[config.mk]
export PLATFORM = asap7
export DESIGN_NAME = bilinear_fetch
export DESIGN_NICKNAME = d
export VERILOG_FILES = /design/src/rtl/bilinear_fetch.sv
export SDC_FILE = /design/constraint.sdc
export NUM_CORES = 1
export LEC_CHECK = 0
export BUFFER_PORTS_ARGS = -buffer_cell BUFx3_ASAP7_75t_R
export CAP_MARGIN = 30
export CORE_UTILIZATION = 42
export CORNER = BC
export DETAILED_ROUTE_END_ITERATION = 12
export PLACE_DENSITY = 0.69
export SLEW_MARGIN = 30
export SYNTH_ARGS = -nofsm -noshare
export SYNTH_HDL_FRONTEND = slang
export SYNTH_SLANG_ARGS = --single-unit
[constraint.sdc]
# times in ps, capacitances in fF
create_clock -name clk -period 1010 [get_ports clk]
set_input_delay 202 -clock clk [delete_from_list [all_inputs] [get_ports clk]]
set_output_delay 202 -clock clk [all_outputs]
set_load 0.5 [all_outputs]
[src/rtl/bilinear_fetch.sv]
// Clamped 2x2 neighbourhood fetch: one request -> four sequential reads on a single
// synchronous-read port, presented together as P00/P01/P10/P11 behind valid/ready.
module bilinear_fetch #(
  parameter int PIX_W   = 8,
  parameter int COORD_W = 10,
  parameter int ADDR_W  = 16,
  parameter int MEM_LAT = 1
) (
  input  logic               clk,
  input  logic               rst,
  input  logic [COORD_W-1:0] src_width,
  input  logic [COORD_W-1:0] src_height,
  input  logic [ADDR_W-1:0]  base_addr,
  input  logic               req_valid,
  output logic               req_ready,
  input  logic [COORD_W-1:0] req_x,
  input  logic [COORD_W-1:0] req_y,
  output logic               mem_rd,
  output logic [ADDR_W-1:0]  mem_addr,
  input  logic [PIX_W-1:0]   mem_rdata,
  output logic               out_valid,
  input  logic               out_ready,
  output logic [PIX_W-1:0]   p00,
  output logic [PIX_W-1:0]   p01,
  output logic [PIX_W-1:0]   p10,
  output logic [PIX_W-1:0]   p11,
  output logic               x_edge,
  output logic               y_edge
);

  localparam int PW = 2 * COORD_W;

  typedef enum logic [2:0] {IDLE, CALC, ISSUE, DRAIN, HOLD} state_t;

  state_t             state_q;
  logic [COORD_W-1:0] x_q, y_q, w_q, h_q;
  logic [ADDR_W-1:0]  base_q;
  logic [COORD_W-1:0] x0_q, x1_q;
  logic [ADDR_W-1:0]  row0_q, row1_q;
  logic [1:0]         idx_q;
  logic               mem_rd_q;
  logic [ADDR_W-1:0]  mem_addr_q;
  logic               out_valid_q;
  logic [PIX_W-1:0]   p00_q, p01_q, p10_q, p11_q;
  logic               x_edge_q, y_edge_q;
  logic [MEM_LAT-1:0] tag_vld_q;
  logic [1:0]         tag_idx_q [MEM_LAT];

  logic [COORD_W-1:0] w_eff, h_eff, wm, hm;
  logic [COORD_W-1:0] x0_d, y0_d, x1_d, y1_d;
  logic [PW-1:0]      prod0, prod1;
  logic [ADDR_W-1:0]  row0_d, row1_d;
  logic [1:0]         idx_nx;
  logic [ADDR_W-1:0]  addr_nx;
  logic               ret_vld;
  logic [1:0]         ret_idx;

  // Clamp and row-address arithmetic, consumed only while in CALC.
  always_comb begin
    w_eff  = (w_q == '0) ? COORD_W'(1) : w_q;
    h_eff  = (h_q == '0) ? COORD_W'(1) : h_q;
    wm     = w_eff - COORD_W'(1);
    hm     = h_eff - COORD_W'(1);
    x0_d   = (x_q > wm) ? wm : x_q;
    y0_d   = (y_q > hm) ? hm : y_q;
    x1_d   = (x0_d == wm) ? x0_d : x0_d + COORD_W'(1);
    y1_d   = (y0_d == hm) ? y0_d : y0_d + COORD_W'(1);
    prod0  = PW'(y0_d) * PW'(w_eff);
    prod1  = PW'(y1_d) * PW'(w_eff);
    row0_d = base_q + ADDR_W'(prod0);
    row1_d = base_q + ADDR_W'(prod1);
  end

  // Read order: index bit 1 selects the row, bit 0 the column.
  always_comb begin
    idx_nx  = idx_q + 2'd1;
    addr_nx = (idx_nx[1] ? row1_q : row0_q) + ADDR_W'(idx_nx[0] ? x1_q : x0_q);
  end

  assign ret_vld = tag_vld_q[MEM_LAT-1];
  assign ret_idx = tag_idx_q[MEM_LAT-1];

  always_ff @(posedge clk) begin
    if (rst) begin
      state_q     <= IDLE;
      x_q         <= '0;
      y_q         <= '0;
      w_q         <= '0;
      h_q         <= '0;
      base_q      <= '0;
      x0_q        <= '0;
      x1_q        <= '0;
      row0_q      <= '0;
      row1_q      <= '0;
      idx_q       <= '0;
      mem_rd_q    <= 1'b0;
      mem_addr_q  <= '0;
      out_valid_q <= 1'b0;
      p00_q       <= '0;
      p01_q       <= '0;
      p10_q       <= '0;
      p11_q       <= '0;
      x_edge_q    <= 1'b0;
      y_edge_q    <= 1'b0;
      tag_vld_q   <= '0;
      for (int k = 0; k < MEM_LAT; k++) tag_idx_q[k] <= '0;
    end else begin
      tag_vld_q[0] <= mem_rd_q;
      tag_idx_q[0] <= idx_q;
      for (int k = 1; k < MEM_LAT; k++) begin
        tag_vld_q[k] <= tag_vld_q[k-1];
        tag_idx_q[k] <= tag_idx_q[k-1];
      end

      if (ret_vld) begin
        case (ret_idx)
          2'd0:    p00_q <= mem_rdata;
          2'd1:    p01_q <= mem_rdata;
          2'd2:    p10_q <= mem_rdata;
          default: p11_q <= mem_rdata;
        endcase
      end

      case (state_q)
        IDLE: begin
          if (req_valid) begin
            x_q     <= req_x;
            y_q     <= req_y;
            w_q     <= src_width;
            h_q     <= src_height;
            base_q  <= base_addr;
            state_q <= CALC;
          end
        end
        CALC: begin
          x0_q       <= x0_d;
          x1_q       <= x1_d;
          row0_q     <= row0_d;
          row1_q     <= row1_d;
          x_edge_q   <= (x1_d == x0_d);
          y_edge_q   <= (y1_d == y0_d);
          idx_q      <= 2'd0;
          mem_rd_q   <= 1'b1;
          mem_addr_q <= row0_d + ADDR_W'(x0_d);
          state_q    <= ISSUE;
        end
        ISSUE: begin
          if (idx_q == 2'd3) begin
            mem_rd_q <= 1'b0;
            state_q  <= DRAIN;
          end else begin
            idx_q      <= idx_nx;
            mem_addr_q <= addr_nx;
          end
        end
        DRAIN: begin
          if (ret_vld && ret_idx == 2'd3) begin
            out_valid_q <= 1'b1;
            state_q     <= HOLD;
          end
        end
        HOLD: begin
          if (out_ready) begin
            out_valid_q <= 1'b0;
            state_q     <= IDLE;
          end
        end
        default: state_q <= IDLE;
      endcase
    end
  end

  assign req_ready = (state_q == IDLE) && !rst;
  assign mem_rd    = mem_rd_q;
  assign mem_addr  = mem_addr_q;
  assign out_valid = out_valid_q;
  assign p00       = p00_q;
  assign p01       = p01_q;
  assign p10       = p10_q;
  assign p11       = p11_q;
  assign x_edge    = x_edge_q;
  assign y_edge    = y_edge_q;

  a_rd_only_in_issue: assert property (@(posedge clk) disable iff (rst)
    mem_rd_q |-> (state_q == ISSUE));

endmodule
==> results.py, run 1 <==
metrics = {
    "outcome": {
        "status": "complete, no violations",
    },
    "power_and_ir_drop": {
        "clockPowerShare": 0.104,
        "p_sw_mw": 1.40,
        "p_int_mw": 1.70,
        "switching_share": 0.452,
        "ir_worst_vdd_mv": 4.27,
        "p_leak_nw": 176,
        "power_density_mw_per_mm2": 12400,
        "p_comb_frac": 0.769,
        "pwr-share-seq": 0.127,
    },
    "yosys": {
        "yosysTopAreaCellShare": 0.209,
        "seq_area_frac_synth": 0.209,
        "synth_flop_cell": "DFFHQNx1",
        "syn_area_um2": 234,
        "synth-async-reset-ratio": 0,
        "synth_common_cells": "INVx1, DFFHQNx1, OA211x2, FAx1, NOR2x1",
        "synth_cell_types": 49,
        "yosys_warnings": 1,
        "syn_nets": 2120,
        "post-synth-top-count-cell": "INVx1",
        "synth.largest_area_cell": "DFFHQNx1",
        "syn_inst": 1906,
        "synthTopCellsByArea": "DFFHQNx1, FAx1, XNOR2x2",
        "synth-seq-cells": 168,
        "syn_avg_cell_area_um2": 0.123,
    },
    "timing": {
        "finClkSkew_ps": 10.7,
        "hold_viol": 0,
        "fmax_mhz": 1040,
        "finalSetupViolations": 0,
        "max_slew.worst_pin.slew_ps": 207,
        "setup-tns-final_ps": 0,
        "timing.final.crit_share": 0.954,
        "rsz0062_at_grt": "false",
        "layout_min_cycle_time_ps": 963,
        "maxSlewViolCount": 0,
        "slew_headroom": 0.352,
    },
    "placed_design": {
        "hpwl_um": 3800,
        "placed_area_um2": 241,
        "portBuffers": 120,
        "place.gp.congestion": 0.598,
    },
    "critical_path": {
        "cp_num_buf_inv": 1,
        "path_common_cell": "MAJx2",
        "critPathMaxStageDelay_ps": 91,
        "crit_required_ps": 1067,
        "cp_max_fo": 13,
        "reg2regPathDepth": 27,
        "worst_setup_path_start_kind": "flip-flop",
        "cp_slowest_cell": "FAx1",
        "cp_data_arrival_time_ps": 1020,
        "critical_path.top_delay_family": "adder cells",
        "path_class": "flip-flop to flip-flop",
        "path_depth": 27,
        "worst_setup_path_end_kind": "flip-flop",
    },
    "grt": {
        "grt_overflow_total": 0,
        "grt_max_degree": 148,
        "grt_pass1_vias": 15000,
        "grt_usage": 0.0936,
        "grt_pass1_wl_um": 7770,
    },
    "route": {
        "drtPass1Iterations": 4,
        "vias_per_cell": 7.57,
        "postRouteAntennaNets": 0,
        "wl_m3_um": 2460,
        "drt_wl_total_um": 4930,
        "wl_per_cell_um": 2.32,
        "wl_m4_um": 438,
        "drt_iter0_markers": 334,
        "wl_m2_um": 1890,
        "drc": 0,
        "num_vias": 16000,
    },
    "worst_hold_path": {
        "holdPathStages": 1,
        "hp-class": "flip-flop to flip-flop",
    },
    "cts": {
        "postCtsResizedCells": 0,
        "clk_pin_slew_worst_paths_ps": 12,
        "cts.sinks": 168,
        "post-cts-setup-buffer-count": 0,
        "numCtsBuffers": 17,
        "cts-root-buf": "BUFx8",
        "clock_latency_ps": 68,
        "cts_hold_buf": 0,
        "cts_tree": "done",
        "htree_levels": 4,
        "clockBufferDepth": 2,
    },
    "floorplanning": {
        "std_cell_rows": 87,
        "die_w_um": 25.6,
        "ios": 121,
        "initial_core_util": 0.423,
        "dieArea_um2": 656,
        "core-area_um2": 553,
        "die_y_um": 25.6,
    },
    "final_layout": {
        "fin_nets": 2146,
        "area_growth_pct": 7.11,
        "drive_gt1_frac": 0.408,
        "diodes": 0,
        "design_area_um2": 251,
    },
    "run": {
        "maxCapViolCount": 0,
    },
}
[power groups by stage]
stage               combinational [mW]  clock (mW)  sequential, mW
global placement                  2.36           0           0.402
global route                      2.49       0.338           0.398
finish                            2.39       0.324           0.394
detailed placement                2.38           0           0.402
CTS                               2.38       0.328           0.395
floorplan                         2.20           0           0.380
[kinds of logic (layout without fill, tap and decap cells)]
family / count (synthesis) / after routing / synth area share
fa+ha+maj: 189 / 189 / 0.151
compound gates: 395 / 395 / 0.195
xor+xnor: 186 / 186 / 0.128
simple gates: 593 / 593 / 0.228
flops: 168 / 168 / 0.209
buf+inv: 375 / 414 / 0.0888
[state kept, by name, indices dropped and copies added, names as in the netlist, 10 cells and up]
| name | cells |
|---|---|
| x0_q | 10 |
| base_q | 16 |
| x_q | 10 |
| w_q | 10 |
| row0_q | 16 |
| y_q | 10 |
| h_q | 10 |
| x1_q | 10 |
| mem_addr | 16 |
| row1_q | 16 |
[layout make-up]
type,count,area [um2]
Timing Repair Buffer,134,12.0
Sequential cell,168,49.0
Clock inverter,14,3.65
Multi-Input combinational cell,1363,164
Tap cell,174,5.07
Clock buffer,18,5.74
Inverter,248,10.9
Fill cell,2611,302
[per-stage QoR]
stage               total power [mW]  worst slack [ps]  utilization  instances  hold WS (ps)
floorplan                       2.58               138            -       1906          36.9
global placement                2.76              60.4        0.436       2086          39.8
detailed placement              2.78              52.5        0.436       2086          39.9
CTS                             3.11              51.1        0.453       2118          37.1
global route                    3.22              27.3        0.453       2119          37.6
finish                          3.10              46.7        0.453       2119          37.8
[final timing paths]
path	endpoint	slack [ps]	startpoint
setup / recovery	mem_addr[15]	47	h_q[0]
hold / removal	ret_vld	38	mem_rd
setup reg to reg	mem_addr[15]	47	h_q[0]
hold reg to reg	ret_vld	38	mem_rd
[per-layer routing]
metal,part of all wire,track usage,vias up
M4,0.089,0.0245,135
M2,0.38,0.221,9072
M7,0,0,-
M6,0,0,0
M5,0.027,0.0232,0
M1,-,-,5956
M3,0.50,0.187,880
[placed cells by master, fill, tap and decap left out, types with 4 or more instances in the layout]
master / Yosys / routed
NAND2x1: 139 / 138
OR2x2: 96 / 96
NOR2x1: 141 / 141
FAx1: 146 / 146
AO221x1: 9 / 9
AND4x1: 11 / 11
NAND3x1: 5 / 5
OAI21x1: 19 / 19
OA211x2: 158 / 158
DFFHQNx1: 168 / 168
AOI211x1: 11 / 11
BUFx16f: 0 / 17
AOI21x1: 23 / 23
MAJx2: 43 / 43
AND2x2: 80 / 80
INVx1: 248 / 247
BUFx3: 3 / 132
XOR2x2: 42 / 42
OA31x2: 4 / 4
AO31x2: 4 / 4
OA22x2: 4 / 4
AO21x1: 98 / 98
AO32x1: 7 / 7
OR5x1: 4 / 4
OR4x1: 14 / 14
OR3x1: 66 / 65
XNOR2x1: 6 / 6
NOR3x1: 4 / 4
XNOR2x2: 137 / 137
OA21x2: 39 / 39
AND3x1: 25 / 25
Power figures use the tool's default switching activity.
==> inputs of run 2 (changes only) <==
Settings changed: CTS_CLUSTER_DIAMETER from default to 40, SETUP_SLACK_MARGIN from default to 30.0.
Clock period 1010 ps to 927 ps, I/O delays scaled along.
==> results.py, run 2 (same netlist as run 1, synthesis figures left out) <==
metrics = {
    "grt": {
        "grt_overflow_total": 0,
        "grt_max_degree": 111,
        "grt_usage": 0.0951,
        "grt_pass1_wl_um": 7900,
        "grt_pass1_vias": 15100,
    },
    "timing": {
        "max_slew.worst_pin.slew_ps": 183,
        "setup-tns-final_ps": 0,
        "fmax_mhz": 1160,
        "rsz0062_at_grt": "false",
        "hold_viol": 0,
        "worst_hold_slack_ps": 34.8,
        "layout_min_cycle_time_ps": 865,
        "slew_headroom": 0.429,
        "finClkSkew_ps": 9.00,
        "maxSlewViolCount": 0,
        "timing.final.crit_share": 0.933,
        "finalSetupViolations": 0,
    },
    "critical_path": {
        "cp_max_fo": 13,
        "worst_setup_path_end_kind": "flip-flop",
        "worst_setup_path_start_kind": "flip-flop",
        "crit_required_ps": 983,
        "critPathMaxStageDelay_ps": 58,
        "cp_slowest_cell": "FAx1",
        "path_common_cell": "MAJx2",
        "cp_data_arrival_time_ps": 921,
        "path_class": "flip-flop to flip-flop",
    },
    "cts": {
        "cts-root-buf": "BUFx8",
        "cts_hold_buf": 0,
        "numCtsBuffers": 17,
        "cts.sinks": 168,
        "cts_tree": "done",
        "clock_latency_ps": 65,
        "clockBufferDepth": 2,
        "htree_levels": 4,
        "clk_pin_slew_worst_paths_ps": 11,
    },
    "floorplanning": {
        "ios": 121,
        "std_cell_rows": 87,
        "die_y_um": 25.6,
        "core-area_um2": 553,
        "initial_core_util": 0.423,
        "dieArea_um2": 656,
        "die_w_um": 25.6,
    },
    "final_layout": {
        "fin_nets": 2185,
        "mostFrequentLayoutCells": "INVx1, BUFx3, DFFHQNx1, OA211x2, FAx1",
        "fillers": 2703,
        "drive_gt1_frac": 0.423,
        "diodes": 0,
        "area_growth_pct": 8.31,
        "final_common_cell": "INVx1",
    },
    "route": {
        "drtPass1Iterations": 4,
        "wl_per_cell_um": 2.33,
        "drt_wl_total_um": 5040,
        "num_vias": 16400,
        "vias_per_cell": 7.59,
        "drt_iter0_markers": 475,
        "drc": 0,
        "postRouteAntennaNets": 0,
    },
    "placed_design": {
        "hpwl_um": 3870,
        "place.gp.congestion": 0.606,
        "portBuffers": 120,
    },
    "run": {
        "maxCapViolCount": 0,
    },
    "worst_hold_path": {
        "hp-class": "flip-flop to flip-flop",
    },
    "power_and_ir_drop": {
        "power_density_mw_per_mm2": 13700,
        "p_leak_nw": 180,
        "ir_worst_vdd_mv": 5.30,
    },
    "outcome": {
        "status": "complete, no violations",
    },
}
-- run 2: worst paths after layout --
| path | start | end | slack, ps | cells past startpoint |
|---|---|---|---|---|
| max | h_q[3] | mem_addr[15] | 62 | 30 |
| min | mem_rd | ret_vld | 35 | 1 |
| max reg2reg | h_q[3] | mem_addr[15] | 62 | 30 |
| min reg2reg | mem_rd | ret_vld | 35 | 1 |
-- run 2: report_power, final --
group	switching, mW	total (mW)	internal [mW]
sequential	0.0521	0.422	0.370
clock	0.139	0.359	0.219
combinational	1.34	2.70	1.36
-- run 2: what timing repair did --
action,in CTS,in global routing
setup buffers,9,19
pin swaps,4,21
resized for setup,1,6
endpoints found under the setup margin,9,9
-- run 2: area by class of cell --
type	count	area, um2	area share
well taps	174	5.07	0.0200
flip-flops and latches	168	49.0	0.193
clock buffers	22	6.72	0.0265
repair buffers	173	15.2	0.0599
multi-input cells	1363	164	0.649
clock inverters	9	2.11	0.00834
inverters	248	10.9	0.0429
-- run 2: per-layer routing --
metal	routed length, um	part of all wire	vias up	GRT usage
M3	2520	0.50	955	0.192
M5	134	0.027	2	0.0232
M6	0	0	0	0
M4	477	0.095	146	0.0239
M2	1900	0.38	9242	0.224
M1	-	-	6036	-
M7	0	0	-	0
-- run 2: critical path, delay by kind of cell, from the launching register on --
kind	cells	cell delay (ps)
and+or+nand+nor	6	163
buffers and inverters	3	51
xor gates and xnor gates	3	77
DFF	1	49
adders and majority gates	12	369
AOI/OAI and AO/OA	6	141
-- run 2: metrics by stage --
stage | power [mW] | area, um2 | util | std cells | setup slack, ps
after floorplan | 2.81 | 234 | - | 1906 | 55.3
after global placement | 3.01 | 242 | 0.438 | 2098 | 3.83
after detailed placement | 3.04 | 242 | 0.438 | 2098 | -9.92
after CTS | 3.43 | 252 | 0.455 | 2138 | 32.1
after global routing | 3.60 | 253 | 0.458 | 2157 | 30.9
final | 3.48 | 253 | 0.458 | 2157 | 61.8
==> inputs of run 3 (changes only) <==
Settings changed: CELL_PAD_IN_SITES_DETAIL_PLACEMENT from default to 0, CELL_PAD_IN_SITES_GLOBAL_PLACEMENT from default to 1, PLACE_DENSITY 0.69 to 0.81.
==> results.py, run 3 (same netlist as run 1, synthesis figures left out) <==
metrics = {
    "outcome": {
        "status": "complete, no violations",
    },
    "critical_path": {
        "path_common_cell": "MAJx2",
        "cp_data_arrival_time_ps": 921,
        "path_class": "flip-flop to flip-flop",
        "crit_required_ps": 983,
        "worst_setup_path_end_kind": "flip-flop",
        "cp_slowest_cell": "DFFHQNx2",
        "cp_max_fo": 9,
        "critPathMaxStageDelay_ps": 49,
        "worst_setup_path_start_kind": "flip-flop",
    },
    "route": {
        "drtPass1Iterations": 4,
        "num_vias": 16400,
        "postRouteAntennaNets": 0,
        "drt_wl_total_um": 5090,
        "wl_per_cell_um": 2.36,
        "drc": 0,
        "vias_per_cell": 7.58,
        "drt_iter0_markers": 395,
    },
    "timing": {
        "max_slew.worst_pin.slew_ps": 237,
        "layout_min_cycle_time_ps": 865,
        "rsz0062_at_grt": "false",
        "maxSlewViolCount": 0,
        "finalSetupViolations": 0,
        "timing.final.crit_share": 0.933,
        "slew_headroom": 0.259,
        "fmax_mhz": 1160,
        "timing.final.ws_setup_ps": 62.1,
        "finClkSkew_ps": 8.56,
        "hold_viol": 0,
    },
    "placed_design": {
        "portBuffers": 120,
        "dp_worst_setup_slack_ps": -0.719,
        "hpwl_um": 3920,
        "place.gp.congestion": 0.582,
        "placed_area_um2": 242,
    },
    "power_and_ir_drop": {
        "p_total_mw": 3.50,
        "ir_worst_vdd_mv": 5.17,
        "power_density_mw_per_mm2": 13800,
        "p_leak_nw": 181,
    },
    "final_layout": {
        "final_util": 0.460,
        "design_area_um2": 254,
        "drive_gt1_frac": 0.424,
        "fin_nets": 2189,
        "final_common_cell": "INVx1",
        "mostFrequentLayoutCells": "INVx1, BUFx3, DFFHQNx1, OA211x2, FAx1",
        "fillers": 2758,
        "diodes": 0,
        "multi_input_area_um2": 164,
        "area_growth_pct": 8.61,
        "seq_area_um2": 49.0,
    },
    "cts": {
        "clk_pin_slew_worst_paths_ps": 12,
        "cts_tree": "done",
        "cts.sinks": 168,
        "clockBufferDepth": 2,
        "numCtsBuffers": 17,
        "clock_latency_ps": 66,
        "cts-root-buf": "BUFx8",
        "htree_levels": 4,
    },
    "floorplanning": {
        "std_cell_rows": 87,
        "dieArea_um2": 656,
        "die_w_um": 25.6,
        "ios": 121,
        "core-area_um2": 553,
        "initial_core_util": 0.423,
        "die_y_um": 25.6,
    },
    "worst_hold_path": {
        "hp-class": "flip-flop to flip-flop",
    },
    "grt": {
        "grt_max_degree": 147,
        "grt_overflow_total": 0,
        "grt_pass1_wl_um": 7960,
        "grt_usage": 0.0960,
        "grt_pass1_vias": 15300,
    },
    "run": {
        "maxCapViolCount": 0,
    },
}
==> run 3: final timing paths <==
check / start / endpoint / slack, ps / cells past startpoint
max reg2reg: h_q[3] / mem_addr[15] / 62 / 33
min: mem_rd / ret_vld / 35 / 1
max: h_q[3] / mem_addr[15] / 62 / 33
min reg2reg: mem_rd / ret_vld / 35 / 1
==> run 3: cell type report <==
cell class	instances	area share
inverters	248	0.0427
clock buffers	22	0.0268
well taps	174	0.0200
multi-input cells	1363	0.647
repair buffers	177	0.0622
flip-flops and latches	168	0.193
clock inverters	10	0.00832
==> run 3: power breakdown <==
group          switching (mW)  total, mW  leakage (nW)  internal [mW]
logic                    1.34       2.71           145           1.37
registers              0.0517      0.422          27.4          0.370
clock network           0.146      0.370          8.00          0.224
total                    1.54       3.50           181           1.96
==> run 3: metal layers <==
| layer | vias up | track usage | routed length (um) |
|---|---|---|---|
| M7 | - | 0 | 0 |
| M6 | 0 | 0 | 0 |
| M5 | 0 | 0.0191 | 115 |
| M4 | 137 | 0.0281 | 438 |
| M3 | 861 | 0.196 | 2580 |
| M2 | 9338 | 0.223 | 1960 |
| M1 | 6043 | - | - |
==> run 3: what timing repair did <==
| item | in CTS | in global routing |
|---|---|---|
| resized for setup | 1 | 6 |
| setup endpoints to repair | 6 | 8 |
| pin swaps | 4 | 11 |
| setup buffers | 7 | 23 |
| hold buffers | 0 | 0 |
==> run 3: through the flow <==
| stage | hold slack (ps) | TNS, ps | instances |
|---|---|---|---|
| final | 35.4 | 0 | 2162 |
| after detailed placement | 40.6 | -0.719 | 2099 |
| after CTS | 30.7 | 0 | 2138 |
| after global placement | 39.9 | 0 | 2099 |
| after global routing | 39.8 | 0 | 2162 |
| after floorplan | 36.9 | 0 | 1906 |
==> run 3: critical path: cells and delay by family (launching register included) <==
family	cells	cell delay, ps
fa+ha+maj	12	302
simple gates	7	196
xor+xnor	6	155
compound gates	5	103
flops	1	49
buf+inv	3	46
